==> src/rtl/sound_pkg.sv <==
// sound_pkg: shared types, tune table and helpers for the sound arbiter.
//   state_t     : arbiter FSM states (IDLE, PLAY, DONE)
//   tune_id_t   : tune / requester index
//   TUNE_TABLE  : per-tune note frequencies in Hz, 0 = timed rest
//   highest_req : index of the highest set request bit (fixed priority)
package sound_pkg;

  localparam int TUNE_COUNT = 4;
  localparam int TUNE_LEN   = 3;
  localparam int ID_W       = $clog2(TUNE_COUNT);

  typedef enum logic [1:0] {
    IDLE = 2'd0,
    PLAY = 2'd1,
    DONE = 2'd2
  } state_t;

  typedef logic [ID_W-1:0] tune_id_t;

  // ID0 food, ID1 start, ID2 level up, ID3 game over.
  localparam logic [31:0] TUNE_TABLE [TUNE_COUNT][TUNE_LEN] = '{
    '{32'd262, 32'd349, 32'd491},
    '{32'd262, 32'd330, 32'd392},
    '{32'd392, 32'd491, 32'd523},
    '{32'd491, 32'd349, 32'd262}
  };

  // Higher index wins, so the last set bit found in an upward scan is kept.
  function automatic tune_id_t highest_req(input logic [TUNE_COUNT-1:0] bits);
    tune_id_t id;
    id = '0;
    for (int i = 0; i < TUNE_COUNT; i++) begin
      if (bits[i]) id = tune_id_t'(i);
    end
    return id;
  endfunction

endpackage

==> src/rtl/sound_arbiter_note_timer.sv <==
// note_timer: note-duration counter.
//   clk, reset_n : clock, async active-low reset
//   start        : clears the counter to 0 (new tune begins)
//   en           : count enable (high while a tune plays)
//   tick         : one-cycle pulse when the counter sits at NOTE_CYCLES-1;
//                  the counter wraps to 0 on that same edge
module note_timer #(
  parameter int NOTE_CYCLES = 3_000_000,
  parameter int CNT_W       = 32
) (
  input  logic clk,
  input  logic reset_n,
  input  logic start,
  input  logic en,
  output logic tick
);

  localparam logic [CNT_W-1:0] LAST = CNT_W'(NOTE_CYCLES - 1);

  logic [CNT_W-1:0] cnt;

  // start overrides a coincident tick: a freshly started note is never expiring.
  assign tick = en && !start && (cnt == LAST);

  always_ff @(posedge clk or negedge reset_n) begin
    if (!reset_n) begin
      cnt <= '0;
    end else if (start) begin
      cnt <= '0;
    end else if (en) begin
      cnt <= (cnt == LAST) ? '0 : cnt + 1'b1;
    end
  end

endmodule

==> src/rtl/sound_arbiter.sv <==
// sound_arbiter: shares the speaker tone generator between game sound events.
// One-cycle requests are latched into a pending vector, the highest pending
// index is granted, and that tune's notes are played from TUNE_TABLE.
//   clk, reset_n : clock, async active-low reset
//   req          : one-cycle event pulses, bit i requests tune i
//   mute         : forces freq to 0 without disturbing sequencing
//   freq         : note frequency in Hz, 0 = silent
//   busy         : high while a tune plays
//   active_id    : playing tune ID, 0 when idle
//   done         : one-cycle pulse after the last note of a tune
// Build option: define SOUND_ARB_PREEMPT_EN to let a higher pending request
// abort the playing tune (no done pulse, aborted tune is not re-queued).
// Without it every tune plays to completion.
module sound_arbiter
  import sound_pkg::*;
#(
  parameter int NUM_REQ        = 4,
  parameter int NOTES_PER_TUNE = 3,
  parameter int NOTE_CYCLES    = 3_000_000,
  parameter int CNT_W          = 32
) (
  input  logic                       clk,
  input  logic                       reset_n,
  input  logic [NUM_REQ-1:0]         req,
  input  logic                       mute,
  output logic [31:0]                freq,
  output logic                       busy,
  output logic [$clog2(NUM_REQ)-1:0] active_id,
  output logic                       done
);

  localparam int NI_W = $clog2(NOTES_PER_TUNE);
  localparam logic [NI_W-1:0] LAST_NOTE = NI_W'(NOTES_PER_TUNE - 1);

  state_t            state, state_next;
  logic [NUM_REQ-1:0] pending;
  logic [NUM_REQ-1:0] grant_mask;
  logic [31:0]       freq_q;
  tune_id_t          active_q;
  tune_id_t          top_id;
  logic [NI_W-1:0]   note_idx;
  logic [NI_W-1:0]   note_next;
  logic              any_pending;
  logic              preempt;
  logic              grant;
  logic              tick;
  logic              last_note;
  logic              timer_en;

  assign any_pending = |pending;
  assign top_id      = highest_req(pending);
  assign last_note   = (note_idx == LAST_NOTE);
  assign note_next   = note_idx + 1'b1;

`ifdef SOUND_ARB_PREEMPT_EN
  assign preempt = (state == PLAY) && any_pending && (top_id > active_q);
`else
  assign preempt = 1'b0;
`endif

  // Arbitration only looks at registered pending bits, never at raw req.
  assign grant      = ((state == IDLE) && any_pending) || preempt;
  assign grant_mask = grant ? (NUM_REQ'(1) << top_id) : '0;

  note_timer #(
    .NOTE_CYCLES (NOTE_CYCLES),
    .CNT_W       (CNT_W)
  ) u_note_timer (
    .clk     (clk),
    .reset_n (reset_n),
    .start   (grant),
    .en      (timer_en),
    .tick    (tick)
  );

  // State register.
  always_ff @(posedge clk or negedge reset_n) begin
    if (!reset_n) state <= IDLE;
    else          state <= state_next;
  end

  // Next-state logic.
  always_comb begin
    state_next = state;
    case (state)
      IDLE:    if (any_pending) state_next = PLAY;
      PLAY: begin
        if (preempt)                state_next = PLAY;
        else if (tick && last_note) state_next = DONE;
      end
      DONE:    state_next = IDLE;
      default: state_next = IDLE;
    endcase
  end

  // State-decoded outputs.
  always_comb begin
    busy     = 1'b0;
    done     = 1'b0;
    timer_en = 1'b0;
    case (state)
      PLAY: begin
        busy     = 1'b1;
        timer_en = 1'b1;
      end
      DONE:    done = 1'b1;
      default: ;
    endcase
  end

  // Pending latch: a req on its own grant edge re-arms the bit (set wins).
  always_ff @(posedge clk or negedge reset_n) begin
    if (!reset_n) pending <= '0;
    else          pending <= (pending & ~grant_mask) | req;
  end

  // Note sequencing and the registered frequency.
  always_ff @(posedge clk or negedge reset_n) begin
    if (!reset_n) begin
      freq_q   <= '0;
      active_q <= '0;
      note_idx <= '0;
    end else if (grant) begin
      freq_q   <= TUNE_TABLE[top_id][0];
      active_q <= top_id;
      note_idx <= '0;
    end else if ((state == PLAY) && tick) begin
      if (last_note) begin
        freq_q   <= '0;
        active_q <= '0;
        note_idx <= '0;
      end else begin
        freq_q   <= TUNE_TABLE[active_q][note_next];
        note_idx <= note_next;
      end
    end
  end

  assign freq      = freq_q & {32{~mute}};
  assign active_id = active_q;

endmodule

==> config.mk <==
export PLATFORM = asap7
export DESIGN_NAME = sound_arbiter
export DESIGN_NICKNAME = d
export VERILOG_FILES = /design/src/rtl/sound_pkg.sv /design/src/rtl/sound_arbiter_note_timer.sv /design/src/rtl/sound_arbiter.sv
export SDC_FILE = /design/constraint.sdc
export NUM_CORES = 1
export LEC_CHECK = 0
export BUFFER_PORTS_ARGS = -buffer_cell BUFx4_ASAP7_75t_R
export CAP_MARGIN = 25
export CORE_ASPECT_RATIO = 1.5
export CORE_MARGIN = 1
export CORE_UTILIZATION = 53
export CORNER = TC
export DETAILED_ROUTE_END_ITERATION = 8
export PLACE_DENSITY = 0.86
export SKIP_LAST_GASP = 1
export SLEW_MARGIN = 20
export SYNTH_ARGS = -nofsm -noshare
export SYNTH_HDL_FRONTEND = slang
export SYNTH_SLANG_ARGS = --single-unit
export TNS_END_PERCENT = 50
==> constraint.sdc <==
# times in ps, capacitances in fF
create_clock -name clk -period 360 [get_ports clk]
set_clock_uncertainty 20 [all_clocks]
set_input_delay 18 -clock clk [delete_from_list [all_inputs] [get_ports clk]]
set_output_delay 18 -clock clk [all_outputs]
set_load 1 [all_outputs]
# [Word-level counts from Yosys, hierarchy flattened]
# Index checks and enable logic that the tools add are counted.
[totals] ff_bits=74 in_bits=7 output_inout_bits=36 wordCells=69
[op_classes] n_addsub=2 order_cmp=3 n_eq_ne=6 shift=1 n_mux=30 bitwise_logic=8 n_reduce_logical=13
[op_table] operator="96-bit binary-select mux with 2-bit select" count=2
[op_table] operator="96-bit two-way mux" count=4
[op_table] operator="32-bit two-way mux" count=8
[op_table] operator="32-bit binary-select mux with 2-bit select" count=1
[op_table] operator="32-bit by 1-bit adder with 32-bit output, second input constant" count=1
[op_table] operator="32-bit AND" count=1
[op_table] operator="32-bit by 22-bit equality test with 1-bit output, second input constant" count=1
[op_table] operator="2-bit two-way mux" count=10
[op_table] operator="3-bit greater-or-equal comparator, second input constant" count=3
[op_table] operator="2-bit NOT with 3-bit output" count=3
[op_table] operator="2-bit nonzero test" count=3
[op_table] operator="1-bit logical AND" count=5
[op_table] operator="4-bit AND" count=1
[op_table] operator="2-bit equality test, second input constant" count=2
[op_table] operator="4-bit two-way mux" count=1
[op_table] operator="2-bit != test, second input constant" count=2
[op_table] operator="4-bit NOT" count=1
[op_table] operator="4-bit OR" count=1
[op_table] operator="2-bit case mux with 2 select lines" count=1
[op_table] operator="2-bit AND reduction" count=2
[op_table] operator="4-bit OR reduction" count=1
[op_table] operator="1-bit by 2-bit << shifter with 4-bit output, first input constant" count=1
[op_table] operator="1-bit two-way mux" count=3
[op_table] operator="2-bit by 1-bit adder with 2-bit output, second input constant" count=1
[op_table] operator="other kinds (4)" count=4

# [Depth between registers and ports, before layout]
[logic_depth] word_depth=10 mapped_depth=8 mapped_depth_nobuf=7

# [Hierarchy]
# Synthesis repeated with hierarchy kept, for this count alone.
[hier_totals] hier_cells=336 area_unflattened_um2=46.831
[by_module_without_submodules] mod="note_timer" instances=1 cells_each=181 area_each_um2=27.265
[by_module_without_submodules] mod="sound_arbiter" instances=1 cells_each=155 area_each_um2=19.566

# [Least setup slack after synthesis]
# No wires, ideal clock.
[synth_timing] kind="register to register" start="register u_note_timer.cnt[1]" end="register u_note_timer.cnt[31]" setup_ps=18.8 t_arrival_ps=321.5 required_ps=321.2 slack_ps=-0.3 path_stages_with_launch=7 period_less_slack_ps=360.3 path_cell_list="DFFASRHQNx1 -> OR4x1 -> OR3x2 -> OR5x1 -> OR4x1 -> XOR2x2 -> AND2x2"
[synth_via] elab_chain_cells=4 elab_cells_between_ends=5
[synth_lines] element="from (decl)" line="sound_arbiter_note_timer.sv:20" source="logic [CNT_W-1:0] cnt;"
[synth_lines] element="from (signal assigned)" line="sound_arbiter_note_timer.sv:31" source="cnt <= (cnt == LAST) ? '0 : cnt + 1'b1;"
[synth_lines] element="32-bit by 1-bit adder with 32-bit output / 32-bit by 22-bit equality test with 1-bit output (equally long branches)" line="sound_arbiter_note_timer.sv:31"
[synth_lines] element="32-bit two-way mux *" line="sound_arbiter_note_timer.sv:31"
[synth_lines] element="32-bit two-way mux *" line="sound_arbiter_note_timer.sv:30" source="end else if (en) begin"
[synth_lines] element="32-bit two-way mux *" line="sound_arbiter_note_timer.sv:28" source="end else if (start) begin"
# Mark *: on every way between the ends. The rest lies on a longest branch, timed or not. The select of a mux whose other input is x is not followed.
# A chain may end at the register's enable or synchronous reset.

# [Worst setup path in the final report]
[layout_timing] start="register u_note_timer.cnt[6]" end="register u_note_timer.cnt[31]"
# The elaborated chain is that of the path after synthesis.

==> results.md <==
* Core ar. at ~84 um^2
* Top-count cell post-synth: DFFASRHQNx1
* CTS H-tree depth at 2
* Fillers at just over 400
* Pre-CTS setup slack at between 15 and 20 ps
* Post-synthesis cell count at 343
* HP Class: input pin to flip-flop
* Maxcap violations at 0
* Hold path start: req[1]
* N_diodes at 0
* Largest net degree at the start of global routing at 53
* Gpl congestion at about 0.55
* Num ports at 43
* HPWL Detailed at 672 um
* Routed Antenna Nets at 0
* PD cells at 4000 nW/um^2
* Crit path largest cell delay at 71 ps
* GRT overflow at 0
* Die area at around 130 um^2
* Clock Sink Count at between 50 and 60
* Critical-path cell list: OR4x1, OR3x2, OR5x1, OR4x1, XOR2x2, AND2x2
* Vias/cell at between 6 and 7
* Final Cycle Share at between 90% and 100%
* TNS Setup at 0 ps
* FF+latch count, synth at 52
* CP endpoint kind: flip-flop
* First-pass detailed-route iteration total at 4
* Post-Route WL at 875 um
* RR Startpoint: u_note_timer.cnt[6]
* Synth area leader: DFFASRHQNx1
* P&R area growth vs syn at 23.8%
* Final worst setup slack at 9.14 ps
* DRT iter0 DRCs at 33
* Share of layout cells above drive strength 1 at 31.5%
* Post-synth top flop: DFFASRHQNx1
* Placed Area at roughly 55 um^2
* All-layer global routing usage at roughly 8.8%
* Root buffer cell: BUFx4
* Design Area, Final at roughly 57 um^2
* Post-CTS setup buffer count at 0
* Worst path buffer plus inverter count at 0
* Slew headroom at 31.0%
* Lkg Pwr at 49.2 nW
* FFs w/ async S/R, synth at 100%
* Vias at around 3,400
* Unique masters post-synth at 32
* Routed len/inst at 1.60 um
* Startpoint types: flip-flop
* Worst EP required at about 390 ps
* Endpoints failing hold at 0
* Top cell by count, worst path: OR4x1
* Endpoints failing setup at 0
* CTS Buffer Depth at 2
* Max Slew Vio Count at 0
* Crit-path max FO at 6
* CP arrival at around 380 ps
* TritonCTS clock tree: built
* Most frequent cells after synthesis: 52 x DFFASRHQNx1, 38 x INVx1, 35 x BUFx2
* # DRC at 0
* Worst path slowest cell: DFFASRHQNx1
* CP Class: flip-flop to flip-flop
* Die height at ~13 um
* Vias in the first global route at between 3,000 and 4,000
* Crit. Startpoint: u_note_timer.cnt[6]
* FP Rows at a little over 40
* Synth area leaders: DFFASRHQNx1 43%, BUFx2 5.6%, AO21x1 5.5%, OR3x1 4.6%, XOR2x2 3.8%
* Max IR drop VDD at 2370 uV
* Synth warn at 1
* Clock latency on the worst-skew pair at around 61 ps
* Mapped Area at 45.9 um^2
* Fin util at between 60% and 70%
* Tmin final at roughly 350 ps
* PortBufs at 20
* Cts bufs inserted at 5
* First-pass GRT wire length at approximately 1500 um
* RSZ-0062 raised after global routing: no
* Sequential fraction of the synthesis area at 43.0%
* Average size of a mapped cell at between 0.1 and 0.15 um^2
* Worst-margin pin slew at 221 ps
* Worst path top cell family by delay: simple AND/OR/NAND/NOR gates
* Fmax at roughly 2.9 GHz
* Worst-path clk slew at 32 ps
* Nets at about 470
* Share of the synthesized area in the top cell type at approximately 43%
* Starting Density at a little over half
* Floorplan die width at roughly 9.6 um
* Status: completed
## worst paths after layout
kind / end / slack (ps) / cells after the start
hold reg to reg: freq_q[4] / 38 / 1
setup / recovery: u_note_timer.cnt[31] / 9 / 6
setup reg to reg: u_note_timer.cnt[31] / 9 / 6
max in group asynchronous: freq_q[5] / 262 / 3
min in group asynchronous: u_note_timer.cnt[29] / 14 / 3
hold / removal: pending[1] / 5 / 6
## where the power goes
group / internal, mW / switching (mW) / total, mW
registers: 0.109 / 0.00184 / 0.111
clock network: 0.0309 / 0.0612 / 0.0922
logic: 0.00996 / 0.0146 / 0.0246
## layout make-up
type / count / area [um^2] / share of cell area, %
Tie cell: 74 / 3.24 / 5.70
Inverter: 39 / 1.72 / 3.03
Sequential cell: 52 / 19.7 / 34.7
Multi-Input combinational cell: 214 / 21.7 / 38.1
Tap cell: 82 / 2.39 / 4.21
Clock inverter: 3 / 0.525 / 0.924
Timing Repair Buffer: 79 / 7.06 / 12.4
Clock buffer: 5 / 0.510 / 0.898
## cells by family (layout without fill, tap and decap cells)
logic type / count (synthesis) / after routing / synth area share (%)
compound gates: 69 / 69 / 15.7
xor+xnor: 14 / 14 / 4.89
buf+inv: 75 / 126 / 9.63
flops: 52 / 52 / 43.0
other cells: 2 / 74 / 0.191
simple gates: 131 / 131 / 26.6
## worst reg2reg max path, delay by kind of cell, from the launching register on
family                    cells  stage delay (ps)
and+or+nand+nor               5              211
xor gates and xnor gates      1               34
DFF                           1               71
## repair_timing
item	4_1_cts	5_1_grt
endpoints found under the hold margin	56	0
hold buffers	14	0
resized for setup	0	0
## sequential cells by signal, summed over array words and instances (netlist names)
signal            count
active_id             2
note_idx              2
pending               4
freq_q               10
state                 2
u_note_timer.cnt     32
## routing by layer
metal	routed length (um)	track usage, %	share of wire [%]	up-vias
M7	0	0	0	-
M4	71	2.23	8.1	41
M2	277	16.8	32	1849
M1	-	-	-	1326
M6	0	0	0	0
M3	497	20.6	57	213
M5	29	2.70	3.3	0
## cell usage in the layout, fill, tap and decap left out, drive strengths merged, types with 7 or more instances in the layout
| cell type | n |
|---|---|
| BUF | 84 |
| TIELO | 22 |
| OA211 | 10 |
| TIEHI | 52 |
| NAND2 | 9 |
| OR4 | 16 |
| OA21 | 7 |
| XOR2 | 11 |
| DFFASRHQN | 52 |
| OR3 | 25 |
| AND3 | 19 |
| AND4 | 8 |
| OR2 | 8 |
| AO21 | 30 |
| OAI21 | 12 |
| NOR2 | 20 |
| INV | 41 |
| AND2 | 16 |
## through the flow
step / power (mW) / hold WS, ps / cells
final: 0.227 / 4.54 / 548
after global placement: 0.136 / 26.0 / 526
after detailed placement: 0.136 / 26.4 / 526
after CTS: 0.227 / 3.56 / 548
after global routing: 0.234 / 3.52 / 548
after floorplan: 0.132 / -23.2 / 415
Power figures use the tool's default switching activity.
